<file path="src/rtl/timer_pkg.sv">
// Shared types and constants for the BCD countdown timer.
// State encoding, BCD digit constants and a digit validity helper.
package timer_pkg;

  typedef enum logic [1:0] {
    IDLE    = 2'b00,
    RUN     = 2'b01,
    PAUSE   = 2'b10,
    EXPIRED = 2'b11
  } state_t;

  localparam logic [3:0] BCD_NINE = 4'h9;
  localparam logic [3:0] BCD_ZERO = 4'h0;

  function automatic logic bcd_valid(input logic [3:0] digit);
    return digit <= BCD_NINE;
  endfunction

endpackage

</file>
<file path="src/rtl/bcd_down_digit.sv">
// One BCD down-counting digit with load and borrow chaining.
// Wraps from zero to WRAP when a decrement borrows through it.
module bcd_down_digit
  import timer_pkg::*;
#(
  parameter logic [3:0] WRAP = BCD_NINE
) (
  input  logic       clk,
  input  logic       rst,
  input  logic       dec,
  input  logic       ld,
  input  logic [3:0] d,
  output logic [3:0] q,
  output logic       borrow_out
);

  logic [3:0] r_q;

  // Digit register: load wins over decrement.
  always_ff @(posedge clk or negedge rst) begin
    if (!rst) begin
      r_q <= BCD_ZERO;
    end else if (ld) begin
      r_q <= d;
    end else if (dec) begin
      r_q <= (r_q == BCD_ZERO) ? WRAP : r_q - 4'd1;
    end
  end

  assign q          = r_q;
  assign borrow_out = dec && (r_q == BCD_ZERO);

endmodule

</file>
<file path="src/rtl/countdown_timer.sv">
// BCD mm:ss countdown timer with run/pause/expire control.
// Decrements on the 1 Hz strobe, stops at 00:00 with a done pulse.
module countdown_timer
  import timer_pkg::*;
#(
  parameter int MIN_MAX = 99,
  parameter int SEC_MAX = 59
) (
  input  logic       clk,
  input  logic       rst,
  input  logic       ce,
  input  logic       ld,
  input  logic [7:0] d_min,
  input  logic [7:0] d_sec,
  input  logic       start,
  input  logic       stop,
  output logic [7:0] q_min,
  output logic [7:0] q_sec,
  output logic       running,
  output logic       expired,
  output logic       done
);

  localparam logic [3:0] SEC_T = 4'(SEC_MAX / 10);
  localparam logic [3:0] SEC_O = 4'(SEC_MAX % 10);
  localparam logic [3:0] MIN_T = 4'(MIN_MAX / 10);
  localparam logic [3:0] MIN_O = 4'(MIN_MAX % 10);
  localparam logic [7:0] SEC_MAX_BCD = {SEC_T, SEC_O};
  localparam logic [7:0] MIN_MAX_BCD = {MIN_T, MIN_O};

  state_t     r_state;
  state_t     w_state_nxt;
  logic       r_done;

  logic [7:0] w_sec_val;
  logic [7:0] w_min_val;
  logic       w_sec_ok;
  logic       w_min_ok;
  logic [7:0] w_sec_ld;
  logic [7:0] w_min_ld;

  logic [3:0] w_s0;
  logic [3:0] w_s1;
  logic [3:0] w_m0;
  logic [3:0] w_m1;
  logic       w_b0;
  logic       w_b1;
  logic       w_b2;
  logic       w_b3;

  logic       w_q_zero;
  logic       w_q_one;
  logic       w_tick;
  logic       w_term;

  // Per-field clamping of the preset into the legal range.
  always_comb begin
    w_sec_val = {4'd0, d_sec[7:4]} * 8'd10 + {4'd0, d_sec[3:0]};
    w_min_val = {4'd0, d_min[7:4]} * 8'd10 + {4'd0, d_min[3:0]};
    w_sec_ok  = bcd_valid(d_sec[7:4]) && bcd_valid(d_sec[3:0])
             && (w_sec_val <= 8'(SEC_MAX));
    w_min_ok  = bcd_valid(d_min[7:4]) && bcd_valid(d_min[3:0])
             && (w_min_val <= 8'(MIN_MAX));
    w_sec_ld  = w_sec_ok ? d_sec : SEC_MAX_BCD;
    w_min_ld  = w_min_ok ? d_min : MIN_MAX_BCD;
  end

  assign w_q_zero = ({w_m1, w_m0, w_s1, w_s0} == 16'h0000);
  assign w_q_one  = ({w_m1, w_m0, w_s1, w_s0} == 16'h0001);
  assign w_tick   = ce && (r_state == RUN) && !ld && !stop && !w_q_zero;
  assign w_term   = w_tick && w_q_one;

  bcd_down_digit #(.WRAP(BCD_NINE)) u_sec_ones (
    .clk        (clk),
    .rst        (rst),
    .dec        (w_tick),
    .ld         (ld),
    .d          (w_sec_ld[3:0]),
    .q          (w_s0),
    .borrow_out (w_b0)
  );

  bcd_down_digit #(.WRAP(SEC_T)) u_sec_tens (
    .clk        (clk),
    .rst        (rst),
    .dec        (w_b0),
    .ld         (ld),
    .d          (w_sec_ld[7:4]),
    .q          (w_s1),
    .borrow_out (w_b1)
  );

  bcd_down_digit #(.WRAP(BCD_NINE)) u_min_ones (
    .clk        (clk),
    .rst        (rst),
    .dec        (w_b1),
    .ld         (ld),
    .d          (w_min_ld[3:0]),
    .q          (w_m0),
    .borrow_out (w_b2)
  );

  bcd_down_digit #(.WRAP(BCD_NINE)) u_min_tens (
    .clk        (clk),
    .rst        (rst),
    .dec        (w_b2),
    .ld         (ld),
    .d          (w_min_ld[7:4]),
    .q          (w_m1),
    .borrow_out (w_b3)
  );

  // Next-state logic with ld > stop > start > ce priority.
  always_comb begin
    w_state_nxt = r_state;
    if (ld) begin
      w_state_nxt = IDLE;
    end else begin
      unique case (r_state)
        IDLE, PAUSE: begin
          if (!stop && start && !w_q_zero) w_state_nxt = RUN;
        end
        RUN: begin
          if (stop)                 w_state_nxt = PAUSE;
          else if (w_term || w_b3)  w_state_nxt = EXPIRED;
        end
        EXPIRED: begin
          if (stop) w_state_nxt = IDLE;
        end
        default: w_state_nxt = IDLE;
      endcase
    end
  end

  // State and done-pulse registers.
  always_ff @(posedge clk or negedge rst) begin
    if (!rst) begin
      r_state <= IDLE;
      r_done  <= 1'b0;
    end else begin
      r_state <= w_state_nxt;
      r_done  <= w_term;
    end
  end

  assign q_min   = {w_m1, w_m0};
  assign q_sec   = {w_s1, w_s0};
  assign running = (r_state == RUN);
  assign expired = (r_state == EXPIRED);
  assign done    = r_done;

endmodule

</file>
<file path="config.mk">
export PLATFORM = ihp-sg13g2
export DESIGN_NAME = countdown_timer
export DESIGN_NICKNAME = d
export VERILOG_FILES = /design/src/rtl/timer_pkg.sv /design/src/rtl/bcd_down_digit.sv /design/src/rtl/countdown_timer.sv
export SDC_FILE = /design/constraint.sdc
export NUM_CORES = 1
export LEC_CHECK = 0
export BUFFER_PORTS_ARGS = -buffer_cell sg13g2_buf_2
export CORE_MARGIN = 25
export CORE_UTILIZATION = 50
export DETAILED_ROUTE_END_ITERATION = 16
export HOLD_SLACK_MARGIN = 0.12
export PLACE_DENSITY_LB_ADDON = 0.3
export SLEW_MARGIN = 20
export SYNTH_ARGS = -nofsm -noshare
export SYNTH_HDL_FRONTEND = slang
export SYNTH_SLANG_ARGS = --single-unit
</file>
<file path="constraint.sdc">
create_clock -name clk -period 2.3 [get_ports clk]
set_clock_uncertainty 0.05 [all_clocks]
set_input_delay 0.23 -clock clk [delete_from_list [all_inputs] [get_ports clk]]
set_output_delay 0.23 -clock clk [all_outputs]
set_load 0.005 [all_outputs]
</file>
; ---- Word-level counts from Yosys, hierarchy flattened
; Cells that the tools add are included.
[op_classes]
addsub = 6
n_mul = 2
n_lt_le_gt_ge = 6
n_eq_ne = 7
mux = 20
n_reduce_logical = 31
[op_table]
columns = op, n
row1 = 4-bit 2-to-1 mux, 12
row2 = 8-bit by 4-bit adder with 8-bit output, 2
row3 = 16-bit by 1-bit == test with 1-bit output (second input constant), 1
row4 = 4-bit <= comparator (second input constant), 4
row5 = 16-bit zero test, 1
row6 = 4-bit zero test, 4
row7 = 8-bit 2-to-1 mux, 2
row8 = 4-bit by 1-bit subtractor with 4-bit output (second input constant), 4
row9 = 1-bit logical AND, 15
row10 = 4-bit by 3-bit multiplier with 7-bit output (second input constant), 2
row11 = 2-bit 2-to-1 mux, 5
row12 = 8-bit by 6-bit <= comparator with 1-bit output (second input constant), 1
row13 = 8-bit by 7-bit <= comparator with 1-bit output (second input constant), 1
row14 = 2-bit nonzero test, 4
row15 = 3-bit inequality test (second input constant), 2
row16 = 2-bit case mux with 3 select lines, 1
row17 = 2-bit == test (second input constant), 2
row18 = 4-bit by 3-bit inequality test with 1-bit output (second input constant), 1
row19 = 1-bit zero test, 3
row20 = 3-bit AND reduction, 1
row21 = 2-bit by 1-bit == test with 1-bit output (second input constant), 1
row22 = 2-bit zero test, 1
row23 = 2-bit OR reduction, 1
row24 = 1-bit logical OR, 1
[word_totals]
ff_bits = 19
output_inout_bits = 19

; ---- Longest topological paths before layout
; Gate-level depths: netlist (run 1).
[logic_depth]
ltp_word = 14
depth_mapped = 7
depth_no_buf = 5

; ---- By module
; From an unflattened synthesis (run 1), not the netlist that was laid out.
[hier_totals]
cells_unflattened = 166
area_unflattened_um2 = 2316.8
[modules_own_cells]
columns = mod, instances, cells_each, area_per_inst_um2, seq_area_each_um2
row1 = bcd_down_digit at u_min_ones ..., 3, 29, 428.2, 196.0
row2 = countdown_timer, 1, 56, 653.2, 147.0
row3 = bcd_down_digit at u_sec_tens, 1, 23, 379.1, 196.0

; ---- Worst setup path after synthesis (run 1)
; OpenSTA, ideal clock, no wires.
[synth_timing]
path_type = input port to flip-flop
from = input ld
to = register u_min_tens.r_q[2], in the netlist u_min_tens.q[2]
t_arrival_ps = 978
path_slack_ps = 1144
path_stages = 6
n_path_buf = 1
cell_sequence = buf_8 -> nor2_2 -> nand3_1 -> nor4_1 -> mux2_1 -> o21ai_1
[synth_via]
elab_chain_cells = 8
[synth_rtl]
columns = element, line_no
row1 = from (decl), countdown_timer.sv:12  ; input logic ld,
row2 = 1-bit zero test, countdown_timer.sv:70  ; assign w_tick = ce && (r_state == RUN) && !ld && !stop && !w_q_zero;
row3 = 1-bit logical AND (3 in a row), countdown_timer.sv:70
row4 = 1-bit logical AND (3 in a row), bcd_down_digit.sv:31  ; assign borrow_out = dec && (r_q == BCD_ZERO);
row5 = 2-bit nonzero test (no source line), n/a
row6 = to (signal assigned), bcd_down_digit.sv:26  ; r_q <= (r_q == BCD_ZERO) ? WRAP : r_q - 4'd1;
row7 = to (decl), bcd_down_digit.sv:17  ; logic [3:0] r_q;
; Several ways; a longest one is shown, not always the timed one.
; A chain may end at the register's enable or synchronous reset.

; ---- Worst setup path after layout (run 1)
[layout_timing]
from = register u_sec_tens.r_q[0], in the netlist u_sec_tens.q[0]
to = register u_min_tens.r_q[2], in the netlist u_min_tens.q[2]
[layout_via]
elab_chain_cells = 7
[layout_rtl]
columns = element, line_no
row1 = from (decl), bcd_down_digit.sv:17
row2 = from (signal assigned), bcd_down_digit.sv:26
row3 = 16-bit zero test, countdown_timer.sv:68  ; assign w_q_zero = ({w_m1, w_m0, w_s1, w_s0} == 16'h0000);
row4 = 1-bit zero test, countdown_timer.sv:70
row5 = 1-bit logical AND, countdown_timer.sv:70
row6 = 1-bit logical AND, bcd_down_digit.sv:31
row7 = 1-bit logical AND * (2 in a row), bcd_down_digit.sv:31
row8 = 2-bit nonzero test (no source line) *, n/a
; Mark *: on every way between the ends. The rest lies on a longest branch, timed or not.

==> results of run 1 <==
==> cell type report <==
class | instances | area (sq um) | share of cell area
Clock buffer | 5 | 45.4 | 0.0171
Clock inverter | 1 | 5.44 | 0.00205
Inverter | 7 | 38.1 | 0.0144
Multi-Input combinational cell | 118 | 1210 | 0.456
Sequential cell | 19 | 931 | 0.351
Timing Repair Buffer | 48 | 421 | 0.159
==> per-stage QoR <==
stage | hold slack, ns | total power, mW | area (sq um)
final | 0.144 | 0.728 | 2650
after floorplan | 0.232 | 0.557 | 2230
after CTS | 0.139 | 0.731 | 2650
after detailed placement | 0.246 | 0.617 | 2600
after global routing | 0.132 | 0.762 | 2650
after global placement | 0.246 | 0.610 | 2600
==> flip-flops by register name (all words and copies together) (netlist names) <==
register	count
u_min_tens.q	4
u_sec_tens.q	4
done	1
u_min_ones.q	4
r_state	2
u_sec_ones.q	4
==> final timing paths <==
kind | startpoint | endpoint | slack, ns | depth (start not counted)
setup / recovery | u_sec_tens.q[0]$_DFFE_PN0P_ | u_min_tens.q[2]$_DFFE_PN0P_ | 0.93 | 5
hold / removal | d_min[1] | u_min_ones.q[1]$_DFFE_PN0P_ | 0.14 | 3
hold reg to reg | u_sec_tens.q[3]$_DFFE_PN0P_ | u_sec_tens.q[3]$_DFFE_PN0P_ | 0.26 | 2
setup reg to reg | u_sec_tens.q[0]$_DFFE_PN0P_ | u_min_tens.q[2]$_DFFE_PN0P_ | 0.93 | 5
min in group asynchronous | rst | r_state[1]$_DFFE_PN0P_ | 0.18 | 1
max in group asynchronous | rst | u_sec_ones.q[0]$_DFFE_PN0P_ | 1.71 | 2
==> cell families (layout without fill, tap and decap cells) <==
family	count (synthesis)	after routing
and+or+nand+nor	80	80
DFF	19	19
buffers and inverters	11	61
AOI/OAI and AO/OA	33	33
xor gates and xnor gates	1	1
muxes	4	4
==> routing by layer <==
layer / share of wire / up-vias / GRT usage
Metal1: - / 651 / -
Metal5: 0 / - / 0
Metal3: 0.43 / 28 / 0.0837
Metal2: 0.54 / 547 / 0.141
Metal4: 0.021 / 0 / 0
==> worst register-to-register path: stages, from the launching register on <==
cell      delay [ns]
dfrbpq_1        0.25
nor4_2          0.26
nand2_2         0.18
nor4_1          0.20
mux2_1          0.21
o21ai_1         0.09
==> power by group through the flow <==
stage          registers (mW)  clock network (mW)  logic (mW)
5_1_grt                 0.499               0.135       0.128
3_5_place_dp            0.503                   0       0.113
4_1_cts                 0.496               0.120       0.114
3_3_place_gp            0.501                   0       0.110
6_report                0.496               0.119       0.113
2_1_floorplan           0.498                   0      0.0595
==> synth_stat cells <==
| library cell | number |
|---|---|
| dfrbpq_1 | 19 |
| o21ai_1 | 17 |
| nor2_1 | 13 |
| a21oi_1 | 10 |
| nand2_1 | 10 |
| nand3_1 | 9 |
| inv_1 | 7 |
| nor2b_1 | 7 |
| nor3_1 | 7 |
| nand2b_1 | 5 |
| nor4_1 | 5 |
| nor4_2 | 5 |
| mux2_1 | 4 |
| a22oi_1 | 3 |
| and2_1 | 3 |
| nand4_1 | 3 |
| or2_1 | 3 |
| buf_1 | 2 |
| nor2_2 | 2 |
| nor3_2 | 2 |
| or3_1 | 2 |
| a21o_1 | 1 |
| a21oi_2 | 1 |
| a221oi_1 | 1 |
| and3_1 | 1 |
| buf_4 | 1 |
| buf_8 | 1 |
| nand2_2 | 1 |
| nor2b_2 | 1 |
| or4_1 | 1 |
| xnor2_1 | 1 |
==> impl_metrics.toml, run 1 <==
[power_and_ir_drop]
power.net_switching_mw = 0.158
seq_power_share = 0.681
internal_power_mw = 0.570
clkPwrFrac = 0.164
peakVddDrop_v = 0.00266
power_leakage_nw = 112
power.share.switching = 0.217
power_density_nw_per_um2 = 275
pwr-share-comb = 0.155

[final_layout]
nFillCells = 241
nets = 221
final_util = 0.622
fin_cells = 198
drive_above_1_share = 0.288
syn_to_final_growth_pct = 18.8
layout_common_cells = "buf_2, dfrbpq_1, o21ai_1, nor2_1"
layout_commonest_cell = "buf_2"
n_antenna_cell = 0

[logic_synthesis]
syn_area_sq_um = 2230
yosysSeqAreaShare = 0.417
synth_top_area_frac = 0.417
synth_comb_area_leader = "simple AND/OR/NAND/NOR gates"
yosys.area.top_type = "dfrbpq_1"
syn_inst = 148
ys_warn_count = 1
synth_compound_area_frac = 0.143
synth_seq_cells = 19
muxShareOfSynthArea = 0.0325
synth.net_count = 170
avgSynthCellArea_sq_um = 15.1
synthTopCellsByArea = "dfrbpq_1, o21ai_1, nor4_2"
synth_simple_gate_area_frac = 0.360
synthXorXnorAreaFrac = 0.00651
ys_types = 31

[detailed_routing]
drt_first_iter_violations = 86
routed_via_density = 6.19
wire_per_inst_um = 26.5
drt.antenna.violating_nets = 0
drtPass1Iterations = 4
drc_errors = 0
wl_metal3_um = 2280
wl_metal4_um = 109
vias = 1226
wl_metal2_um = 2850
drt_wl_total_um = 5240

[global_routing]
antenna_found_initial = 0
grt_pass1_wl_um = 8240
gr-total-overflow = 0
grt_usage = 0.0545
grt_max_degree = 9
first_global_vias = 1251

[worst_setup_path]
slowest_delay_ns = 0.26
crit_required_ns = 2.31
path_delay_family = "simple AND/OR/NAND/NOR gates"
critPathKind = "reg2reg"
worstSetupEndpointType = "register"
slowest_stage = "nor4_2"
crit_arrival_ns = 1.38
crit_buf_inv = 0
critPathMaxFanout = 7
cp_cell_sequence = "nor4_2 -> nand2_2 -> nor4_1 -> mux2_1 -> o21ai_1"
start_kind = "register"

[timing]
fmaxAchievable_ghz = 0.730
maxSlewHeadroom = 0.904
slew_violations = 0
drv_fanout = 0
setup_violations = 0
layout_worst_path_cycle_share = 0.596
final-hold-violation-count = 0
tightest_slew_ns = 0.241
period_needed_ns = 1.37
worst_slack_ns = 0.930
rsz0062_at_grt = "no"
fin_tns_setup_ns = 0

[run]
max_cap_viol_count = 0

[floorplanning]
design.die.area_sq_um = 13600
fp.dieW_um = 117
num_tap_cells = 0
rows = 17
fp.dieH_um = 117
io-pin-count = 41
initial_core_util = 0.524
fp.coreArea_sq_um = 4260

[clock_tree]
clkLatencyLatePin_ns = 0.20
ctsHoldBuffers = 0
cts_tree = "built"
clk_path_buf_depth = 2
postCtsSetupBuffers = 0
root_buffer = "buf_2"
htreeDepth = 2
cts.sinks = 19
cts_resized = 0
cts_made_buffers = 5
path_clk_slew_ns = 0.07

[run_status]
status = "finished, final reports clean"

[placed_design]
gp_congestion = 0.528
hpwl_um = 4360
dp_slack_ns = 0.921
place_inst = 192
numPortBuffers = 40

[hold_path]
hold_path_class = "in2reg"
No activity file was read; power rests on OpenSTA's default activity.
==> run 2, diff against run 1 <==
CORE_UTILIZATION = 47   (was 50)
clock period = 1.2 ns   (was 2.3 ns; I/O delays follow)
==> run 2 against run 1 <==
  * The run now ends with negative setup slack unresolved
  * Clock power is 89% higher
  * Sequential cell count stayed put
  * Utilization up 11 points
  * Global-route usage is 0.61 points higher
  * Largest cell class unchanged
  * Combinational power increased to 2.8 times the previous value
  * Critical endpoint is now u_min_ones.q[1]$_DFFE_PN0P_
  * Die area increased by 3.6%
  * Sequential power grew 89%
  * Final cell count grew 24%
  * Largest power group unchanged
  * Sequential share of layout area is 6.0 points lower
  * Via count grew 25%
==> impl_metrics.toml, run 2 (same netlist as run 1, synthesis figures left out) <==
[timing]
layout_worst_path_cycle_share = 1.05
timing.hold.ws_ns = 0.145
setup_violations = 9
maxSlewHeadroom = 0.900
worst_slack_ns = -0.0593
fmaxAchievable_ghz = 0.794
slew_violations = 0
fin_tns_setup_ns = -0.217
tightest_slew_ns = 0.250
final-hold-violation-count = 0
rsz0062_at_grt = "yes"
period_needed_ns = 1.26
drv_fanout = 0

[final_layout]
fin_cells = 246
final_util = 0.735
layout_commonest_cell = "buf_2"
nets = 269
syn_to_final_growth_pct = 44.4
drive_above_1_share = 0.309
nFillCells = 198
layout_common_cells = "buf_2, buf_1, o21ai_1, dfrbpq_1, dlygate4sd3_1"
n_antenna_cell = 0

[floorplanning]
fp.coreArea_sq_um = 4380
io-pin-count = 41
design.die.area_sq_um = 14100
rows = 17
fp.dieW_um = 119
initial_core_util = 0.509
num_tap_cells = 0
fp.dieH_um = 119

[global_routing]
grt_usage = 0.0606
first_global_vias = 1451
grt_max_degree = 9
gr-total-overflow = 0
grt_pass1_wl_um = 9420
antenna_found_initial = 0

[power_and_ir_drop]
power.share.switching = 0.221
peakVddDrop_v = 0.00270
power_leakage_nw = 95.2
seq_power_share = 0.634
finalPower_mw = 1.47
clkPwrFrac = 0.152
power_density_nw_per_um2 = 457
pwr-share-comb = 0.213
power.net_switching_mw = 0.326
internal_power_mw = 1.15

[worst_setup_path]
worstSetupEndpointType = "register"
start_kind = "register"
crit_arrival_ns = 1.26
critPathKind = "reg2reg"
critPathMaxFanout = 4
crit_required_ns = 1.21

[run]
max_cap_viol_count = 0

[detailed_routing]
routed_via_density = 6.22
wl_metal3_um = 2630
wl_metal2_um = 3230
wire_per_inst_um = 25.9
wl_metal4_um = 516
drt_wl_total_um = 6370
drt.antenna.violating_nets = 0
drc_errors = 0
drtPass1Iterations = 4
drt_first_iter_violations = 132
vias = 1531

[run_status]
status = "finished with violations"
violations = "negative setup slack"

[placed_design]
hpwl_um = 4560
place_inst = 211
gp_congestion = 0.536
numPortBuffers = 40

[hold_path]
hold_path_class = "in2reg"

[clock_tree]
path_clk_slew_ns = 0.07
root_buffer = "buf_2"
cts_tree = "built"
cts_made_buffers = 5
cts.sinks = 19
clk_path_buf_depth = 2
clkLatencyLatePin_ns = 0.20
htreeDepth = 2
==> run 2: cell types whose count changed in the layout (fill, tap and decap cells not counted), moves of 4 or more <==
cell           previous run  this run
dlygate4sd3_1             0        14
nor4_1                    5         1
nor4_2                    5         9
buf_1                     8        36
dfrbpq_2                  0         4
dfrbpq_1                 19        15
==> run 2: final cells by class <==
type | count | area (sq um) | area share
repair buffers | 96 | 924 | 0.287
clock inverters | 1 | 5.44 | 0.00169
inverters | 7 | 38.1 | 0.0118
clock buffers | 5 | 45.4 | 0.0141
flip-flops and latches | 19 | 938 | 0.291
multi-input cells | 118 | 1270 | 0.394
==> run 2: path summary, 6_finish.rpt <==
check	startpoint	end	slack, ns	cells past startpoint
setup / recovery	u_sec_ones.q[0]$_DFFE_PN0P_	u_min_ones.q[1]$_DFFE_PN0P_	-0.06	6
hold / removal	start	r_state[0]$_DFFE_PN0P_	0.14	4
setup reg to reg	u_sec_ones.q[0]$_DFFE_PN0P_	u_min_ones.q[1]$_DFFE_PN0P_	-0.06	6
hold reg to reg	u_sec_tens.q[3]$_DFFE_PN0P_	u_sec_tens.q[3]$_DFFE_PN0P_	0.27	2
max in group asynchronous	rst	r_state[1]$_DFFE_PN0P_	0.34	3
min in group asynchronous	rst	u_sec_ones.q[1]$_DFFE_PN0P_	0.43	2
==> run 2: power by group through the flow <==
stage	clock network [mW]	logic (mW)	registers, mW
3_5_place_dp	0	0.261	0.940
4_1_cts	0.231	0.289	0.931
6_report	0.225	0.314	0.935
3_3_place_gp	0	0.253	0.938
2_1_floorplan	0	0.114	0.954
5_1_grt	0.260	0.345	0.937
==> run 2: layer usage <==
metal   GRT usage  part of all wire  vias to the layer above
Metal2      0.160              0.51                      701
Metal4    0.00465             0.081                        0
Metal5          0                 0                        -
Metal3     0.0872              0.41                       85
Metal1          -                 -                      745
==> run 2: critical path, stage by stage, from the launching register on <==
cell and delay (ns):
dfrbpq_2 0.20, nor4_2 0.23, nand2_2 0.13, buf_4 0.11, nor4_2 0.13, mux2_1 0.20
o21ai_1 0.09
==> run 2: what timing repair did <==
action	4_1_cts	5_1_grt
setup buffers	6	9
pin swaps	5	11
hold buffers	12	2
resized for setup	5	12
setup endpoints to repair	6	17
hold endpoints to repair	13	2
==> run 2: through the flow <==
stage	area (sq um)	setup slack (ns)
final	3220	-0.0593
after global routing	3220	-0.124
after CTS	3070	0.00592
after detailed placement	2740	-0.0179
after global placement	2740	0.0335
after floorplan	2230	0.0560
